`config.mk`:
```
export PLATFORM = ihp-sg13g2
export DESIGN_NAME = freq_meter_flat
export DESIGN_NICKNAME = d
export VERILOG_FILES = /design/src/rtl/freq_meter_if.sv /design/src/rtl/freq_meter.sv /design/src/flat_wrapper.sv
export SDC_FILE = /design/constraint.sdc
export NUM_CORES = 1
export LEC_CHECK = 0
export ABC_AREA = 1
export BUFFER_PORTS_ARGS = -buffer_cell sg13g2_buf_2
export CAP_MARGIN = 20
export CORE_MARGIN = 22
export CORE_UTILIZATION = 42
export DETAILED_ROUTE_END_ITERATION = 16
export REMOVE_ABC_BUFFERS = 1
export SYNTH_ARGS = -nofsm -noshare
export SYNTH_HDL_FRONTEND = slang
export SYNTH_SLANG_ARGS = --single-unit
```
`constraint.sdc`:
```
create_clock -name clk -period 2.5 [get_ports clk]
set_input_delay 0.75 -clock clk [delete_from_list [all_inputs] [get_ports clk]]
set_output_delay 0.75 -clock clk [all_outputs]
set_load 0.1 [all_outputs]
```
`src/rtl/freq_meter_if.sv`:
```
// Measurement-side bundle of freq_meter: stimulus inputs plus the reported result.
// The master drives sig_in/enable; the slave (the meter) returns the result signals.
interface freq_meter_if #(
    parameter int CNT_W = 8
);
    logic             sig_in;
    logic             enable;
    logic [CNT_W-1:0] count;
    logic             count_valid;
    logic             overflow;
    logic             busy;

    modport master (
        output sig_in,
        output enable,
        input  count,
        input  count_valid,
        input  overflow,
        input  busy
    );

    modport slave (
        input  sig_in,
        input  enable,
        output count,
        output count_valid,
        output overflow,
        output busy
    );
endinterface

```
`src/rtl/freq_meter.sv`:
```
// Gated frequency meter: counts synchronised rising edges of sig_in over a window of
// 2**GATE_W clk cycles and reports a saturating count plus a sticky overflow flag.
module freq_meter #(
    parameter int GATE_W      = 8,
    parameter int CNT_W       = 8,
    parameter int SYNC_STAGES = 2
) (
    input  logic         clk,
    input  logic         reset,
    freq_meter_if.slave  bus
);

    typedef enum logic [1:0] {
        ST_IDLE    = 2'd0,
        ST_MEASURE = 2'd1,
        ST_REPORT  = 2'd2
    } state_t;

    localparam logic [GATE_W-1:0] GATE_LAST = {GATE_W{1'b1}};
    localparam logic [GATE_W-1:0] GATE_ONE  = {{(GATE_W-1){1'b0}}, 1'b1};
    localparam logic [CNT_W-1:0]  CNT_MAX   = {CNT_W{1'b1}};
    localparam logic [CNT_W-1:0]  CNT_ONE   = {{(CNT_W-1){1'b0}}, 1'b1};

    state_t                 r_state;
    state_t                 w_state_nxt;
    logic [SYNC_STAGES-1:0] r_sync;
    logic                   r_sync_prev;
    logic                   w_edge;
    logic [GATE_W-1:0]      r_gate;
    logic [CNT_W-1:0]       r_edge_cnt;
    logic                   r_win_ovf;
    logic [CNT_W-1:0]       w_cnt_nxt;
    logic                   w_ovf_nxt;
    logic                   w_report;
    logic [CNT_W-1:0]       r_count;
    logic                   r_count_valid;
    logic                   r_overflow;
    logic                   r_busy;

    // Synchroniser chain and edge-detect register run in every state.
    always_ff @(posedge clk or posedge reset) begin
        if (reset) begin
            r_sync      <= '0;
            r_sync_prev <= 1'b0;
        end else begin
            r_sync      <= {r_sync[SYNC_STAGES-2:0], bus.sig_in};
            r_sync_prev <= r_sync[SYNC_STAGES-1];
        end
    end

    assign w_edge = r_sync[SYNC_STAGES-1] & ~r_sync_prev;

    // State register.
    always_ff @(posedge clk or posedge reset) begin
        if (reset) begin
            r_state <= ST_IDLE;
        end else begin
            r_state <= w_state_nxt;
        end
    end

    // Next-state logic; dropping enable in any MEASURE cycle, including the last, aborts.
    always_comb begin
        w_state_nxt = r_state;
        case (r_state)
            ST_IDLE: begin
                if (bus.enable) begin
                    w_state_nxt = ST_MEASURE;
                end else begin
                    w_state_nxt = ST_IDLE;
                end
            end
            ST_MEASURE: begin
                if (!bus.enable) begin
                    w_state_nxt = ST_IDLE;
                end else if (r_gate == GATE_LAST) begin
                    w_state_nxt = ST_REPORT;
                end else begin
                    w_state_nxt = ST_MEASURE;
                end
            end
            ST_REPORT: begin
                if (bus.enable) begin
                    w_state_nxt = ST_MEASURE;
                end else begin
                    w_state_nxt = ST_IDLE;
                end
            end
            default: begin
                w_state_nxt = ST_IDLE;
            end
        endcase
    end

    assign w_report = (r_state == ST_MEASURE) && bus.enable && (r_gate == GATE_LAST);

    // Saturating edge count; an edge at saturation only raises the sticky overflow.
    always_comb begin
        w_cnt_nxt = r_edge_cnt;
        w_ovf_nxt = r_win_ovf;
        if (w_edge) begin
            if (r_edge_cnt == CNT_MAX) begin
                w_ovf_nxt = 1'b1;
            end else begin
                w_cnt_nxt = r_edge_cnt + CNT_ONE;
            end
        end else begin
            w_cnt_nxt = r_edge_cnt;
        end
    end

    // Window counters advance only in MEASURE and are held at zero otherwise.
    always_ff @(posedge clk or posedge reset) begin
        if (reset) begin
            r_gate     <= '0;
            r_edge_cnt <= '0;
            r_win_ovf  <= 1'b0;
        end else if (r_state == ST_MEASURE) begin
            r_gate     <= r_gate + GATE_ONE;
            r_edge_cnt <= w_cnt_nxt;
            r_win_ovf  <= w_ovf_nxt;
        end else begin
            r_gate     <= '0;
            r_edge_cnt <= '0;
            r_win_ovf  <= 1'b0;
        end
    end

    // Result registers: loaded on entry to REPORT (last edge included), held otherwise.
    always_ff @(posedge clk or posedge reset) begin
        if (reset) begin
            r_count       <= '0;
            r_overflow    <= 1'b0;
            r_count_valid <= 1'b0;
            r_busy        <= 1'b0;
        end else begin
            r_count_valid <= w_report;
            r_busy        <= (w_state_nxt == ST_MEASURE);
            if (w_report) begin
                r_count    <= w_cnt_nxt;
                r_overflow <= w_ovf_nxt;
            end else begin
                r_count    <= r_count;
                r_overflow <= r_overflow;
            end
        end
    end

    assign bus.count       = r_count;
    assign bus.count_valid = r_count_valid;
    assign bus.overflow    = r_overflow;
    assign bus.busy        = r_busy;

endmodule

```
`src/flat_wrapper.sv`:
```
// flat-port wrapper written by rule: the top's interface ports become plain ports
module freq_meter_flat 
#(
    parameter int GATE_W      = 8,
    parameter int CNT_W       = 8,
    parameter int SYNC_STAGES = 2
)
  (clk, reset, bus_sig_in, bus_enable, bus_count, bus_count_valid, bus_overflow, bus_busy);
  freq_meter_if #(.CNT_W(CNT_W)) bus_i ();
  input  logic clk;
  input  logic reset;
  input wire logic [$bits(bus_i.sig_in)-1:0] bus_sig_in;
  input wire logic [$bits(bus_i.enable)-1:0] bus_enable;
  output wire logic [$bits(bus_i.count)-1:0] bus_count;
  output wire logic [$bits(bus_i.count_valid)-1:0] bus_count_valid;
  output wire logic [$bits(bus_i.overflow)-1:0] bus_overflow;
  output wire logic [$bits(bus_i.busy)-1:0] bus_busy;
  assign bus_i.sig_in = bus_sig_in;
  assign bus_i.enable = bus_enable;
  assign bus_count = bus_i.count;
  assign bus_count_valid = bus_i.count_valid;
  assign bus_overflow = bus_i.overflow;
  assign bus_busy = bus_i.busy;
  freq_meter #(.GATE_W(GATE_W), .CNT_W(CNT_W), .SYNC_STAGES(SYNC_STAGES)) u_core (.clk(clk), .reset(reset), .bus(bus_i));
endmodule
```
`ihp-sg13g2_excerpts/config.mk`:
```
# From ihp-sg13g2/config.mk (excerpt)
# The design's config.mk overrides what is set with ?=.
export DONT_USE_CELLS += \
sg13g2_lgcp_1 \
sg13g2_sighold \
sg13g2_slgcp_1 \
sg13g2_dfrbp_2
export IO_PLACER_V ?= Metal2
export IO_PLACER_H ?= Metal3
export CORE_MARGIN ?= 17.5
export PLACE_DENSITY ?= 0.65
export MIN_ROUTING_LAYER    ?= Metal2
export MAX_ROUTING_LAYER    ?= Metal5
```
`ihp-sg13g2_excerpts/tech.lef`:
```
# From ihp-sg13g2/lef/sg13g2_tech.lef (excerpt)
LAYER Metal1
  TYPE ROUTING ;
  DIRECTION HORIZONTAL ;
  PITCH 0.42 ;
  WIDTH 0.16 ;
END Metal1
LAYER Metal2
  TYPE ROUTING ;
  DIRECTION VERTICAL ;
  PITCH 0.48 ;
  WIDTH 0.20 ;
END Metal2
LAYER Metal3
  TYPE ROUTING ;
  DIRECTION HORIZONTAL ;
  PITCH 0.42 ;
  WIDTH 0.20 ;
END Metal3
LAYER Metal4
  TYPE ROUTING ;
  DIRECTION VERTICAL ;
  PITCH 0.48 ;
  WIDTH 0.20 ;
END Metal4
LAYER Metal5
  TYPE ROUTING ;
  DIRECTION HORIZONTAL ;
  PITCH 0.42 ;
  WIDTH 0.20 ;
END Metal5
# From ihp-sg13g2/lef/sg13g2_stdcell.lef (excerpt)
SITE CoreSite
  CLASS CORE ;
  SIZE 0.48 BY 3.78 ;
END CoreSite
```
`ihp-sg13g2_excerpts/setRC.tcl`:
```
# From ihp-sg13g2/setRC.tcl (excerpt)
# Resistance in kohm and capacitance in pF, per um of wire. Final timing uses extracted values instead.
set_layer_rc -layer Metal2 -resistance 2.53519E-03 -capacitance 1.69121E-04
set_layer_rc -layer Metal3 -resistance 1.54329E-03 -capacitance 1.82832E-04
set_layer_rc -layer Metal4 -resistance 6.31424E-04 -capacitance 1.66454E-04
set_layer_rc -layer Metal5 -resistance 6.84051E-04 -capacitance 8.57431E-05
set_wire_rc -signal -resistance 2.07259E-03 -capacitance 1.73072E-04
set_wire_rc -clock -resistance 2.48603E-03 -capacitance 1.44812E-04
```
`ihp-sg13g2_excerpts/cells.lib`:
```
/* An excerpt, not the whole library; the values are those that the flow read. Cells: for some kinds
   of gate, the type with the most total area after synthesis (run 1). It also covers part of the
   worst setup path after synthesis (run 1). Delay tables are given for some arcs of that path.
   Everything else is left out. */
/* ihp-sg13g2/lib/sg13g2_stdcell_typ_1p20V_25C.lib */
library (sg13g2_stdcell_typ_1p20V_25C) {
  delay_model : table_lookup;
  capacitive_load_unit (1,pf);
  leakage_power_unit : "1pW";
  time_unit : "1ns";
  voltage_unit : "1V";
  nom_temperature : 25;
  nom_voltage : 1.2;
  operating_conditions (sg13g2_stdcell_typ_1p20V_25C) {
    process : 1;
    temperature : 25;
    voltage : 1.2;
  }
  lu_table_template (TIMING_DELAY_7x7ds1) {
    variable_1 : input_net_transition;
    variable_2 : total_output_net_capacitance;
  }
  cell (sg13g2_dfrbpq_1) {
    area : 48.9888;
    cell_leakage_power : 510.516;
    pin (Q) {
      direction : "output";
      function : "IQ";
    }
    pin (CLK) {
      direction : "input";
      capacitance : 0.00276968;
      rise_capacitance : 0.00296935;
      fall_capacitance : 0.00253673;
    }
    pin (D) {
      direction : "input";
      capacitance : 0.00141962;
      rise_capacitance : 0.00140953;
      fall_capacitance : 0.00142972;
    }
    pin (RESET_B) {
      direction : "input";
      capacitance : 0.00508666;
      rise_capacitance : 0.00509659;
      fall_capacitance : 0.00507838;
    }
    ff (IQ,IQN) {
      clear : "RESET_B'";
      clocked_on : "CLK";
      next_state : "D";
    }
  }
  cell (sg13g2_inv_1) {
    area : 5.4432;
    cell_leakage_power : 63.0032;
    pin (Y) {
      direction : "output";
      function : "!(A)";
      timing () {
        related_pin : "A";
        timing_sense : negative_unate;
        timing_type : combinational;
        cell_fall (TIMING_DELAY_7x7ds1) {
          index_1 ("0.0186, 0.0966, 0.174, 0.3294, 0.6408, 1.263, 2.5074");
          index_2 ("0.001, 0.0234, 0.039, 0.0648, 0.108, 0.18, 0.3");
          values ( \
            "0.0198838, 0.0721482, 0.106608, 0.163526, 0.258838, 0.417664, 0.68239", \
            "0.0396842, 0.11785, 0.155482, 0.21366, 0.309006, 0.467732, 0.732414", \
            "0.0504068, 0.151895, 0.196172, 0.259858, 0.357974, 0.517016, 0.781368", \
            "0.0639681, 0.20284, 0.259958, 0.33725, 0.447722, 0.613551, 0.87889", \
            "0.0825663, 0.278092, 0.355484, 0.457674, 0.59548, 0.788178, 1.07181", \
            "0.10692, 0.382434, 0.493138, 0.633677, 0.820791, 1.06594, 1.40599", \
            "0.138582, 0.518518, 0.678865, 0.883179, 1.1421, 1.4823, 1.92415" \
          );
        }
      }
    }
    pin (A) {
      direction : "input";
      capacitance : 0.00286745;
      rise_capacitance : 0.0029192;
      fall_capacitance : 0.00281571;
    }
  }
  cell (sg13g2_nand2_1) {
    area : 7.2576;
    cell_leakage_power : 81.2456;
    pin (Y) {
      direction : "output";
      function : "!(A*B)";
      timing () {
        related_pin : "B";
        timing_sense : negative_unate;
        timing_type : combinational;
        cell_rise (TIMING_DELAY_7x7ds1) {
          index_1 ("0.0186, 0.0966, 0.174, 0.3294, 0.6408, 1.263, 2.5074");
          index_2 ("0.001, 0.0234, 0.039, 0.0648, 0.108, 0.18, 0.3");
          values ( \
            "0.0264791, 0.090237, 0.133536, 0.204924, 0.324401, 0.523744, 0.855106", \
            "0.0522366, 0.133473, 0.178013, 0.249646, 0.36911, 0.568743, 0.899858", \
            "0.0659379, 0.1681, 0.217453, 0.29175, 0.411651, 0.610547, 0.942475", \
            "0.0840519, 0.222351, 0.284003, 0.369849, 0.497313, 0.699015, 1.03054", \
            "0.106256, 0.301444, 0.384298, 0.495999, 0.649235, 0.869541, 1.20945", \
            "0.131124, 0.403961, 0.522651, 0.673976, 0.877915, 1.15026, 1.53505", \
            "0.154918, 0.530652, 0.699457, 0.919187, 1.20134, 1.57142, 2.06205" \
          );
        }
      }
    }
    pin (A) {
      direction : "input";
      capacitance : 0.00288593;
      rise_capacitance : 0.00292764;
      fall_capacitance : 0.00284422;
    }
    pin (B) {
      direction : "input";
      capacitance : 0.00297812;
      rise_capacitance : 0.00309603;
      fall_capacitance : 0.0028602;
    }
  }
  cell (sg13g2_nor2_1) {
    area : 7.2576;
    cell_leakage_power : 82.9235;
    pin (Y) {
      direction : "output";
      function : "!(A+B)";
    }
    pin (A) {
      direction : "input";
      capacitance : 0.00304068;
      rise_capacitance : 0.00301218;
      fall_capacitance : 0.00306918;
    }
    pin (B) {
      direction : "input";
      capacitance : 0.00291906;
      rise_capacitance : 0.00299277;
      fall_capacitance : 0.00284534;
    }
  }
  cell (sg13g2_nor3_2) {
    area : 16.3296;
    pin (Y) {
      direction : "output";
      function : "!(A+B+C)";
      timing () {
        related_pin : "B";
        timing_sense : negative_unate;
        timing_type : combinational;
        cell_rise (TIMING_DELAY_7x7ds1) {
          index_1 ("0.0186, 0.0966, 0.174, 0.3294, 0.6408, 1.263, 2.5074");
          index_2 ("0.001, 0.0468, 0.078, 0.1296, 0.216, 0.36, 0.6");
          values ( \
            "0.0646975, 0.269395, 0.406645, 0.633352, 1.01275, 1.64505, 2.69874", \
            "0.0892436, 0.298488, 0.43628, 0.663492, 1.04352, 1.67575, 2.72967", \
            "0.103805, 0.324675, 0.46273, 0.689967, 1.07028, 1.70316, 2.75697", \
            "0.121817, 0.374676, 0.516109, 0.744561, 1.12484, 1.75806, 2.81241", \
            "0.144463, 0.459076, 0.61494, 0.853322, 1.23753, 1.87139, 2.92623", \
            "0.178861, 0.584793, 0.771326, 1.04058, 1.44919, 2.09473, 3.1501", \
            "0.233236, 0.762208, 1.00207, 1.33103, 1.8054, 2.50736, 3.5984" \
          );
        }
      }
    }
    pin (A) {
      direction : "input";
      capacitance : 0.00575969;
      rise_capacitance : 0.00569391;
      fall_capacitance : 0.00582547;
    }
    pin (B) {
      direction : "input";
      capacitance : 0.0057518;
      rise_capacitance : 0.00575015;
      fall_capacitance : 0.00575344;
    }
    pin (C) {
      direction : "input";
      capacitance : 0.00557185;
      rise_capacitance : 0.00574315;
      fall_capacitance : 0.00540054;
    }
  }
}
```
Word-level counts from Yosys, hierarchy flattened:

Index checks and enable logic that the tools add are counted.

* output and inout port bits: 11
* logic and storage cells: 34
* flip-flop bits (word level): 33
* input bits: 4

* bitwise logic cells: 2
* equal/unequal tests: 5
* reductions and logical operators: 4
* add/sub/neg operators: 2
* muxes and demuxes: 11

Operators with widths (count)
* 8-bit two-way mux: 4
* 8-bit by 1-bit adder with 8-bit output (second input constant): 2
* 8-bit == test (second input constant): 2
* 2-bit by 1-bit == test with 1-bit output (second input constant): 2
* 1-bit two-way mux: 4
* 2-bit two-way mux: 2
* 2-bit one-hot mux with 2 select lines: 1
* 2-bit == test (second input constant): 1
* 1-bit logical AND: 2
* 2-bit zero test: 1
* 2-bit OR reduction: 1
* 1-bit AND: 1
* 1-bit inverter: 1

Logic depth before layout (Yosys ltp):

Gate-level depths: netlist (run 1).

* depth after elaboration: 5
* gate-level depth with buffers: 8
* depth with buffers taken out: 8

Least setup slack after synthesis (run 1):

No wires, ideal clock.

* kind: input to register
* from: input bus_enable
* to: register u_core.r_count[0] (netlist: u_core.bus.count[0])
* stages: 6
* setup slack: 1143 ps
* buffers on the path: 0
* data required time: 2381 ps
* library setup time: 119 ps
* arrival: 1239 ps
* cells stage by stage: inv_1 -> nor2_1 -> inv_1 -> nor3_2 -> nand2_1 -> nand2_1

* cells in the longest elaborated chain, start to end: 2

RTL lines
* start: declaration: line flat_wrapper.sv:13 `input wire logic [$bits(bus_i.enable)-1:0] bus_enable;`
* 1-bit logical AND (2 in series): line freq_meter.sv:95 `assign w_report = (r_state == ST_MEASURE) && bus.enable && (r_gate == GATE_LAST);`
* via u_core.w_report: line freq_meter.sv:34 `logic w_report;`
* end signal: assignment: line freq_meter.sv:140 `r_count <= w_cnt_nxt;`
* end signal: assignment: line freq_meter.sv:143 `r_count <= r_count;`
* end: declaration: line freq_meter.sv:35 `logic [CNT_W-1:0] r_count;`

The timed path passes the listed nets, and every way through them passes these cells.
A chain may end at the register's enable or synchronous reset.

Final worst setup path (run 1):

* from: register u_core.r_busy (netlist: u_core.bus.busy)
* to: output bus_busy

RTL lines
* start: declaration: line freq_meter.sv:38 `logic r_busy;`
* start signal: assignment: line freq_meter.sv:138 `r_busy <= (w_state_nxt == ST_MEASURE);`
* end: declaration: line flat_wrapper.sv:17 `output wire logic [$bits(bus_i.busy)-1:0] bus_busy;`

No word-level cell between the ends.

The excerpt's cells in the synthesized netlist (run 1):

Cells by type
* dfrbpq_1: count 31, total area 1518.7 um2
* nand2_1: count 38, total area 275.8 um2
* inv_1: count 20, total area 108.9 um2
* nor2_1: count 15, total area 108.9 um2
* nor3_2: count 2, total area 32.7 um2
* types not in the excerpt (11): count 40, total area 384.7 um2
* total: count 146, total area 2429.5 um2

Cell delays on the worst setup path before layout (run 1):

No wires, ideal clock.

* kind: input to register
* arrival at the input port: 0.7500 ns

Arc by arc
* inv_1: timing arc A -> Y, transitions rise -> fall, input transition 0.0000 ns, fanout 2, load capacitance 0.0059 pF, arc delay 0.0252 ns, output arrival 0.7752 ns
* nor2_1: timing arc A -> Y, transitions fall -> rise, input transition 0.0210 ns, fanout 2, load capacitance 0.0089 pF, arc delay 0.0888 ns, output arrival 0.8640 ns
* inv_1: timing arc A -> Y, transitions rise -> fall, input transition 0.1047 ns, fanout 1, load capacitance 0.0058 pF, arc delay 0.0579 ns, output arrival 0.9219 ns
* nor3_2: timing arc B -> Y, transitions fall -> rise, input transition 0.0400 ns, fanout 10, load capacitance 0.0278 pF, arc delay 0.1918 ns, output arrival 1.1136 ns
* nand2_1: timing arc A -> Y, transitions rise -> fall, input transition 0.2186 ns, fanout 1, load capacitance 0.0029 pF, arc delay 0.0830 ns, output arrival 1.1966 ns
* nand2_1: timing arc B -> Y, transitions fall -> rise, input transition 0.0623 ns, fanout 1, load capacitance 0.0014 pF, arc delay 0.0423 ns, output arrival 1.2389 ns

* arrival: 1.2389 ns
* data required time: 2.3815 ns
* setup slack: 1.1426 ns

==> flow_summary.yaml, run 1 <==
run_status:
  status: "complete, no violations"
min_path:
  hold_end: "u_core.r_sync[1]$_DFF_PP0_"
  min_path_cells: 0
  min_path_type: "reg -> reg"
  hp-start: "u_core.r_sync[0]$_DFF_PP0_"
logic_synthesis:
  synth_area_per_cell_sq_um: 16.6
  ys_seq_area_share_pct: 62.5
  netlist_area_sq_um: 2430
  synth_cell_types: 16
  synth_compound_area_share_pct: 4.11
  synth.top_cell.area_share_pct: 62.5
  ys.flop_type: "dfrbpq_1"
  yosysTopAreaCell: "dfrbpq_1"
  synth_xor_area_share_pct: 1.79
  synth.most_common_cell: "nand2_1"
  synth.area.top_cells: "dfrbpq_1, nand2_1, inv_1"
  yosys_warnings: 1
  synthMuxAreaShare_pct: 0
  yosys-top-cells-count: "nand2_1, dfrbpq_1, inv_1"
  yosys.area_share.simple_pct: 26.5
  netlist_instances: 146
  synth_comb_area_leader: "simple AND/OR/NAND/NOR gates"
  synth_seq_cells: 31
clock_tree:
  holdBufCountCts: 0
  tritoncts: "built"
  ctsResizeCount: 0
  cts_setup_buffers: 0
  cts_max_path_buffers: 2
  cts_buffers: 9
  clk_latency_ns: 0.21
  htree_num_levels: 3
  cts_root_buffer: "buf_4"
  cts_sinks: 31
  clk_pin_slew_worst_paths_ns: 0.04
sta:
  slew_headroom_pct: 89.3
  drv_slew: 0
  clock.fmax_ghz: 0.715
  clock_skew_ns: 0.00392
  drv_fanout: 0
  hold_viol_final: 0
  rsz0062_at_grt: "no"
  setup_slack_ns: 1.10
  setup_viol: 0
  fin_crit_ns: 1.40
  tightestPinTransition_ns: 0.269
  setup-tns-final_ns: 0
  fin_crit_sh_pct: 55.9
worst_setup_path:
  path_cells: "buf_2"
  slowest_stage: "buf_2"
  start_kind: "register"
  reg2reg_from: "u_core.r_gate[0]$_DFF_PP0_"
  critical_path_arrival_ns: 0.65
  cpPeakStageDelay_ns: 0.23
  critPathMaxFanout: 3
  cp.required_ns: 1.75
  crit_family: "buffers and inverters"
  regToRegEndpoint: "u_core.bus.count[1]$_DFFE_PP0P_"
  crit_type: "reg -> out"
  r2r_slack_ns: 1.24
  endpoint_kind: "output pin"
  critPathBufInv: 1
  worstRegToRegCells: 8
cells_and_area:
  area_delta_synth_final_pct: 13.2
  drive_gt1_share_pct: 16.3
  n_fill_cell: 321
  antennaDiodeCount: 0
  fin_nets: 183
power:
  peakVddDrop_v: 0.00134
  powerDensity_nw_per_um2: 343
  power_mw: 0.944
  p_leak_nw: 178
die:
  fp.dieW_microns: 120
  die_y_microns: 120
  initial_core_util_pct: 44.6
  taps: 0
  core_sq_um: 5450
  io_pins: 15
  dieArea_sq_um: 14400
  rows: 19
routing:
  drt_iter0_drc: 32
  ant_nets: 0
  viasPerCell: 5.69
  drc: 0
  wl_per_cell_microns: 21.0
  vias: 1012
  drt_wl_total_mm: 3.74
  dr.pass1.iters: 4
global_routing:
  antenna_found_initial: 0
  grt_pass1_wl_mm: 6.18
  first_global_vias: 1054
  overflow: 0
  grt_max_degree: 9
  track_usage_pct: 3.99
run:
  maxCapViolations: 0
placed_design:
  portBuffers: 14
  dp_slack_ns: 0.908
  gp_congestion: 0.470
  dpl.hpwl_mm: 2.89
[cell type report]
| class | count | area [sq um] | share of cell area (%) |
|---|---|---|---|
| Inverter | 21 | 116 | 4.22 |
| Timing Repair Buffer | 23 | 192 | 6.99 |
| Multi-Input combinational cell | 93 | 787 | 28.6 |
| Clock inverter | 1 | 5.44 | 0.198 |
| Sequential cell | 31 | 1520 | 55.2 |
| Clock buffer | 9 | 131 | 4.75 |
[worst max-delay path by stage]
stage | slack, ns | cells past startpoint | to | startpoint
after floorplan | 1.01 | 1 | u_core.bus.busy$_DFF_PP0_ | reset
after global placement | 0.97 | 5 | u_core.bus.busy$_DFF_PP0_ | reset
after detailed placement | 0.91 | 5 | u_core.r_gate[6]$_DFF_PP0_ | reset
after CTS | 1.10 | 1 | bus_busy | u_core.bus.busy$_DFF_PP0_
after global routing | 1.07 | 1 | bus_busy | u_core.bus.busy$_DFF_PP0_
final | 1.10 | 1 | bus_busy | u_core.bus.busy$_DFF_PP0_
[registers in the layout (all words and copies together), names as in the netlist]
register and flops:
u_core.bus.busy 1, u_core.bus.count 8, u_core.bus.count_valid 1, u_core.bus.overflow 1
u_core.r_edge_cnt 8, u_core.r_gate 8, u_core.r_sync 2, u_core.r_sync_prev 1
u_core.r_win_ovf 1
[metrics by stage]
stage	instances	area (sq um)	hold slack [ns]	util, %
6_report	178	2750	0.196	50.5
5_1_grt	178	2750	0.202	50.5
4_1_cts	178	2750	0.197	50.5
3_5_place_dp	168	2610	0.187	48.0
3_3_place_gp	168	2610	0.190	48.0
2_1_floorplan	145	2420	0.184	-
[metal layers]
| metal | share of wire [%] | routed length, microns | vias to the layer above | global-route usage, % |
|---|---|---|---|---|
| Metal1 | - | - | 544 | - |
| Metal2 | 56 | 2090 | 464 | 10.8 |
| Metal3 | 44 | 1640 | 4 | 5.82 |
| Metal4 | 0.32 | 12 | 0 | 0 |
| Metal5 | 0 | 0 | - | 0 |
[power by group]
group          internal, mW  switching, mW
Combinational       0.00659         0.0167
Clock                 0.132          0.108
Sequential            0.677        0.00345
[cell families after synthesis]
group / after synthesis
and+or+nand+nor: 79
xor gates and xnor gates: 3
DFF: 31
AOI/OAI and AO/OA: 11
buffers and inverters: 22
[placed cells by master, fill, tap and decap left out, types with 2 or more instances in the layout]
| cell type | instances |
|---|---|
| a21oi_1 | 10 |
| and2_1 | 4 |
| buf_1 | 9 |
| buf_2 | 14 |
| buf_4 | 9 |
| dfrbpq_1 | 31 |
| inv_1 | 21 |
| nand2_1 | 38 |
| nand2_2 | 3 |
| nand2b_1 | 2 |
| nand3_1 | 4 |
| nand4_1 | 2 |
| nor2_1 | 15 |
| nor3_1 | 9 |
| nor3_2 | 2 |
| xnor2_1 | 3 |
Note: power is estimated with default switching activity, not from simulation.
==> run 2: changes to the inputs <==
--- a/config.mk
+++ b/config.mk
@@ -5,7 +5,7 @@
 export SDC_FILE = /design/constraint.sdc
 export NUM_CORES = 1
 export LEC_CHECK = 0
-export ABC_AREA = 1
+export ABC_AREA = 0
 export BUFFER_PORTS_ARGS = -buffer_cell sg13g2_buf_2
 export CAP_MARGIN = 20
 export CORE_MARGIN = 22
==> constraint.sdc (replaced) <==
create_clock -name clk -period 1.2 [get_ports clk]
set_input_delay 0.36 -clock clk [delete_from_list [all_inputs] [get_ports clk]]
set_output_delay 0.36 -clock clk [all_outputs]
set_load 0.1 [all_outputs]
==> flow_summary.yaml, run 2 <==
sta:
  hold_viol_final: 0
  setup_viol: 0
  setup-tns-final_ns: 0
  fin_crit_sh_pct: 91.1
  tightestPinTransition_ns: 0.241
  fin_crit_ns: 1.09
  rsz0062_at_grt: "no"
  slew_headroom_pct: 90.4
  clock_skew_ns: 0.00352
  drv_fanout: 0
  clock.fmax_ghz: 0.915
  drv_slew: 0
cells_and_area:
  regArea_sq_um: 1520
  drive_gt1_share_pct: 18.7
  final_common_cell: "dfrbpq_1"
  multiInputGateArea_sq_um: 826
  n_fill_cell: 319
  design_area_sq_um: 2730
  antennaDiodeCount: 0
  final_cells: 150
  area_delta_synth_final_pct: 12.3
  final_cell_mix: "dfrbpq_1, nor2_1, buf_2"
  fin_nets: 155
worst_setup_path:
  worstRegToRegCells: 4
  regToRegEndpoint: "u_core.bus.count[2]$_DFFE_PP0P_"
  path_cells: "nand4_1 -> nor4_2 -> buf_2 -> mux2_2"
  crit_type: "reg -> reg"
  endpoint: "u_core.bus.count[2]$_DFFE_PP0P_"
  critical_path_arrival_ns: 1.19
  slowest_stage: "dfrbpq_1"
  critPathMaxFanout: 8
  cp.required_ns: 1.30
  r2r_slack_ns: 0.11
  endpoint_kind: "register"
  cpPeakStageDelay_ns: 0.23
  reg2reg_from: "u_core.r_gate[1]$_DFF_PP0_"
  start_kind: "register"
  crit_start: "u_core.r_gate[1]$_DFF_PP0_"
logic_synthesis:
  synth.most_common_cell: "dfrbpq_1"
  yosys-top-cells-count: "dfrbpq_1, nor2_1, a21oi_1, inv_1"
  netlist_instances: 119
  ys_seq_area_share_pct: 62.6
  synth_area_per_cell_sq_um: 20.4
  ys.flop_type: "dfrbpq_1"
  synth.area.top_cells: "dfrbpq_1, nor2_1, mux2_1"
  synth.top_cell.area_share_pct: 62.6
  yosysTopAreaCell: "dfrbpq_1"
  synth_cell_types: 24
  yosys_warnings: 1
  netlist_area_sq_um: 2430
  synth_seq_cells: 31
routing:
  drt_wl_total_mm: 3.58
  viasPerCell: 5.85
  wl_per_cell_microns: 23.9
  drc: 0
  ant_nets: 0
  drt_iter0_drc: 45
  vias: 877
  dr.pass1.iters: 4
placed_design:
  dpl-instance-area_sq_um: 2590
  post-place-cells: 140
  portBuffers: 14
  dpl.hpwl_mm: 2.74
  gp_congestion: 0.473
clock_tree:
  clk_latency_ns: 0.21
  holdBufCountCts: 0
  cts_sinks: 31
  tritoncts: "built"
  htree_num_levels: 3
  cts_root_buffer: "buf_4"
  clk_pin_slew_worst_paths_ns: 0.04
  cts_buffers: 9
  cts_max_path_buffers: 2
global_routing:
  grt_pass1_wl_mm: 5.88
  grt.metal4_usage_pct: 0
  track_usage_pct: 3.89
  first_global_vias: 948
  grt.busiest_layer: "Metal2"
  grt_util_metal2_pct: 9.66
  antenna_found_initial: 0
  grtUsagemetal3_pct: 6.30
  overflow: 0
  grt_max_degree: 9
die:
  dieArea_sq_um: 14400
  io_pins: 15
  initial_core_util_pct: 44.6
  fp.dieW_microns: 120
  taps: 0
  die_y_microns: 120
  rows: 19
  core_sq_um: 5450
power:
  p_leak_nw: 180
  powerDensity_nw_per_um2: 738
  peakVddDrop_v: 0.00472
  power_mw: 2.01
min_path:
  hp-start: "u_core.r_sync[0]$_DFF_PP0_"
  min_path_type: "reg -> reg"
  min_path_cells: 0
run:
  maxCapViolations: 0
run_status:
  status: "complete, no violations"
[run 2: cell count changes after synthesis, sizes merged, moves of 3 or more]
cell   before  now
a21oi      10    7
inv        21    7
nor3       11    3
buf         1    4
o21ai       1    4
nand2      41    6
mux2        0    9
and2        4    0
xor2        0    5
nor2b       0    6
[run 2: worst max-delay path, delay by kind of cell (launching register included)]
family	cells	cell delay [ns]
AND/OR/NAND/NOR	2	0.38
flip-flops	1	0.23
multiplexers	1	0.19
buffers and inverters	1	0.17
[run 2: cell type report]
cell class / count / area share (%)
flip-flops and latches: 31 / 55.7
multi-input cells: 77 / 30.3
repair buffers: 25 / 7.65
clock buffers: 9 / 4.79
inverters: 7 / 1.40
clock inverters: 1 / 0.200
[run 2: layer usage]
metal,wire (microns),part of all wire (%)
Metal2,2010,56
Metal3,1540,43
Metal4,33,0.92
Metal5,0,0
[run 2: kinds of logic after synthesis]
group,share of synthesized area (%)
AO/OA/AOI/OAI,4.56
XOR/XNOR,4.19
buffers and inverters,3.44
flip-flops,62.6
multiplexers,6.95
AND/OR/NAND/NOR,18.3
[run 2: worst min path at each step]
stage	to	slack (ns)
finish	u_core.r_sync[1]$_DFF_PP0_	0.20
global route	u_core.r_sync[0]$_DFF_PP0_	0.21
CTS	u_core.r_sync[1]$_DFF_PP0_	0.20
detailed placement	u_core.r_sync[1]$_DFF_PP0_	0.19
global placement	u_core.r_sync[1]$_DFF_PP0_	0.18
floorplan	u_core.r_sync[1]$_DFF_PP0_	0.18
[run 2: power breakdown]
part | switching, mW | internal (mW)
clock | 0.226 | 0.276
sequential | 0.0129 | 1.41
combinational | 0.0600 | 0.0237
[run 2: what timing repair did]
action                                  4_1_cts  5_1_grt
endpoints found under the setup margin        0        1
setup buffers                                 0        0
gates resized for setup                       0        0
[run 2: metrics by stage]
step                      hold WS [ns]  util (%)  setup slack (ns)
after floorplan                  0.184         -            -0.560
after global placement           0.184      47.6            0.0954
after detailed placement         0.195      47.6            0.0864
after CTS                        0.204      50.1            0.0988
after global routing             0.205      50.1            0.0109
final                            0.200      50.1             0.107
==> run 3: changes to the inputs <==
--- a/config.mk
+++ b/config.mk
@@ -8,9 +8,12 @@
 export ABC_AREA = 0
 export BUFFER_PORTS_ARGS = -buffer_cell sg13g2_buf_2
 export CAP_MARGIN = 20
+export CELL_PAD_IN_SITES_DETAIL_PLACEMENT = 0
+export CELL_PAD_IN_SITES_GLOBAL_PLACEMENT = 1
 export CORE_MARGIN = 22
 export CORE_UTILIZATION = 42
 export DETAILED_ROUTE_END_ITERATION = 16
+export PLACE_DENSITY_LB_ADDON = 0.1
 export REMOVE_ABC_BUFFERS = 1
 export SYNTH_ARGS = -nofsm -noshare
 export SYNTH_HDL_FRONTEND = slang
==> constraint.sdc (replaced) <==
create_clock -name clk -period 1.2 [get_ports clk]
set_input_delay 0.36 -clock clk [delete_from_list [all_inputs] [get_ports clk]]
set_output_delay 0.36 -clock clk [all_outputs]
set_load 0.01 [all_outputs]
==> flow_summary.yaml, run 3 (same netlist as run 2, synthesis figures left out) <==
run_status:
  status: "complete, no violations"
worst_setup_path:
  cp.required_ns: 1.30
  critical_path_arrival_ns: 1.17
  path_cells: "nand4_1 -> nor4_2 -> buf_2 -> mux2_2"
  slowest_stage: "dfrbpq_1"
  start_kind: "register"
  crit_type: "reg -> reg"
  r2r_slack_ns: 0.13
  worstRegToRegCells: 4
  critPathMaxFanout: 8
  reg2reg_from: "u_core.r_gate[2]$_DFF_PP0_"
  cpPeakStageDelay_ns: 0.22
  endpoint_kind: "register"
  crit_start: "u_core.r_gate[2]$_DFF_PP0_"
sta:
  setup_slack_ns: 0.127
  hold_viol_final: 0
  rsz0062_at_grt: "no"
  clock_skew_ns: 0.00390
  drv_slew: 0
  clock.fmax_ghz: 0.932
  drv_fanout: 0
  fin_crit_ns: 1.07
  slew_headroom_pct: 90.3
  setup_viol: 0
  fin_crit_sh_pct: 89.4
  tightestPinTransition_ns: 0.244
power:
  peakVddDrop_v: 0.00585
  powerDensity_nw_per_um2: 728
  p_leak_nw: 178
  power_mw: 2.00
placed_design:
  dp_slack_ns: 0.0257
  post-place-cells: 142
  portBuffers: 14
  gp_congestion: 0.473
  dpl.hpwl_mm: 2.78
  dpl-instance-area_sq_um: 2610
cells_and_area:
  area_delta_synth_final_pct: 13.2
  antennaDiodeCount: 0
  drive_gt1_share_pct: 20.4
  utilization_pct: 50.4
  fin_nets: 157
  final_cells: 152
  design_area_sq_um: 2750
  final_cell_mix: "dfrbpq_1, buf_2, nor2_1"
  final_common_cell: "dfrbpq_1"
routing:
  vias: 905
  drc: 0
  drt_iter0_drc: 52
  dr.pass1.iters: 4
  wl_per_cell_microns: 24.2
  viasPerCell: 5.95
  drt_wl_total_mm: 3.67
  ant_nets: 0
clock_tree:
  cts_max_path_buffers: 2
  clk_pin_slew_worst_paths_ns: 0.04
  holdBufCountCts: 0
  clk_latency_ns: 0.22
  tritoncts: "built"
  htree_num_levels: 3
  cts_sinks: 31
  cts_buffers: 9
  cts_root_buffer: "buf_4"
global_routing:
  grt_pass1_wl_mm: 6.05
  antenna_found_initial: 0
  track_usage_pct: 4.07
  grt_max_degree: 9
  overflow: 0
  first_global_vias: 979
die:
  taps: 0
  initial_core_util_pct: 44.6
  rows: 19
  io_pins: 15
  die_y_microns: 120
  dieArea_sq_um: 14400
  fp.dieW_microns: 120
  core_sq_um: 5450
min_path:
  min_path_type: "reg -> reg"
  hp-start: "u_core.r_sync[0]$_DFF_PP0_"
  min_path_cells: 0
run:
  maxCapViolations: 0
[run 3: changes by cell type in the layout (fill, tap and decap cells not counted), sizes merged]
cell,before,now
buf,34,36
[run 3: power breakdown]
part           switching, mW  total [mW]  internal [mW]
registers            0.00878        1.42           1.41
logic                 0.0379      0.0630         0.0252
clock network          0.238       0.514          0.276
total                  0.284        2.00           1.71
[run 3: metrics by stage]
step,setup TNS [ns],hold slack (ns)
finish,0,0.202
global route,0,0.208
CTS,0,0.204
detailed placement,0,0.194
global placement,0,0.187
floorplan,-0.926,0.184
[run 3: final cells by class]
class | count | area [sq um]
Sequential cell | 31 | 1520
Clock inverter | 1 | 5.44
Clock buffer | 9 | 131
Fill cell | 322 | 2700
Multi-Input combinational cell | 77 | 826
Inverter | 7 | 38.1
Timing Repair Buffer | 27 | 229
[run 3: routing by layer]
| metal | GRT usage (%) | wire length, microns |
|---|---|---|
| Metal5 | 0 | 0 |
| Metal4 | 0 | 24 |
| Metal3 | 6.68 | 1740 |
| Metal2 | 10.0 | 1910 |
[run 3: final timing paths]
kind | end
setup reg to reg | u_core.bus.count[2]$_DFFE_PP0P_
hold / removal | u_core.r_sync[1]$_DFF_PP0_
setup / recovery | u_core.bus.count[2]$_DFFE_PP0P_
hold reg to reg | u_core.r_sync[1]$_DFF_PP0_
max in group asynchronous | u_core.r_edge_cnt[3]$_DFF_PP0_
min in group asynchronous | u_core.r_win_ovf$_DFF_PP0_
[run 3: worst max-delay path, delay by kind of cell (launching register included)]
| kind | cells | cell delay (ns) |
|---|---|---|
| simple gates | 2 | 0.38 |
| flops | 1 | 0.22 |
| mux | 1 | 0.19 |
| buf+inv | 1 | 0.16 |
[run 3: what timing repair did]
item	4_1_cts	5_1_grt
setup endpoints to repair	0	5
setup buffers	0	0
resized for setup	0	2
hold endpoints to repair	0	0
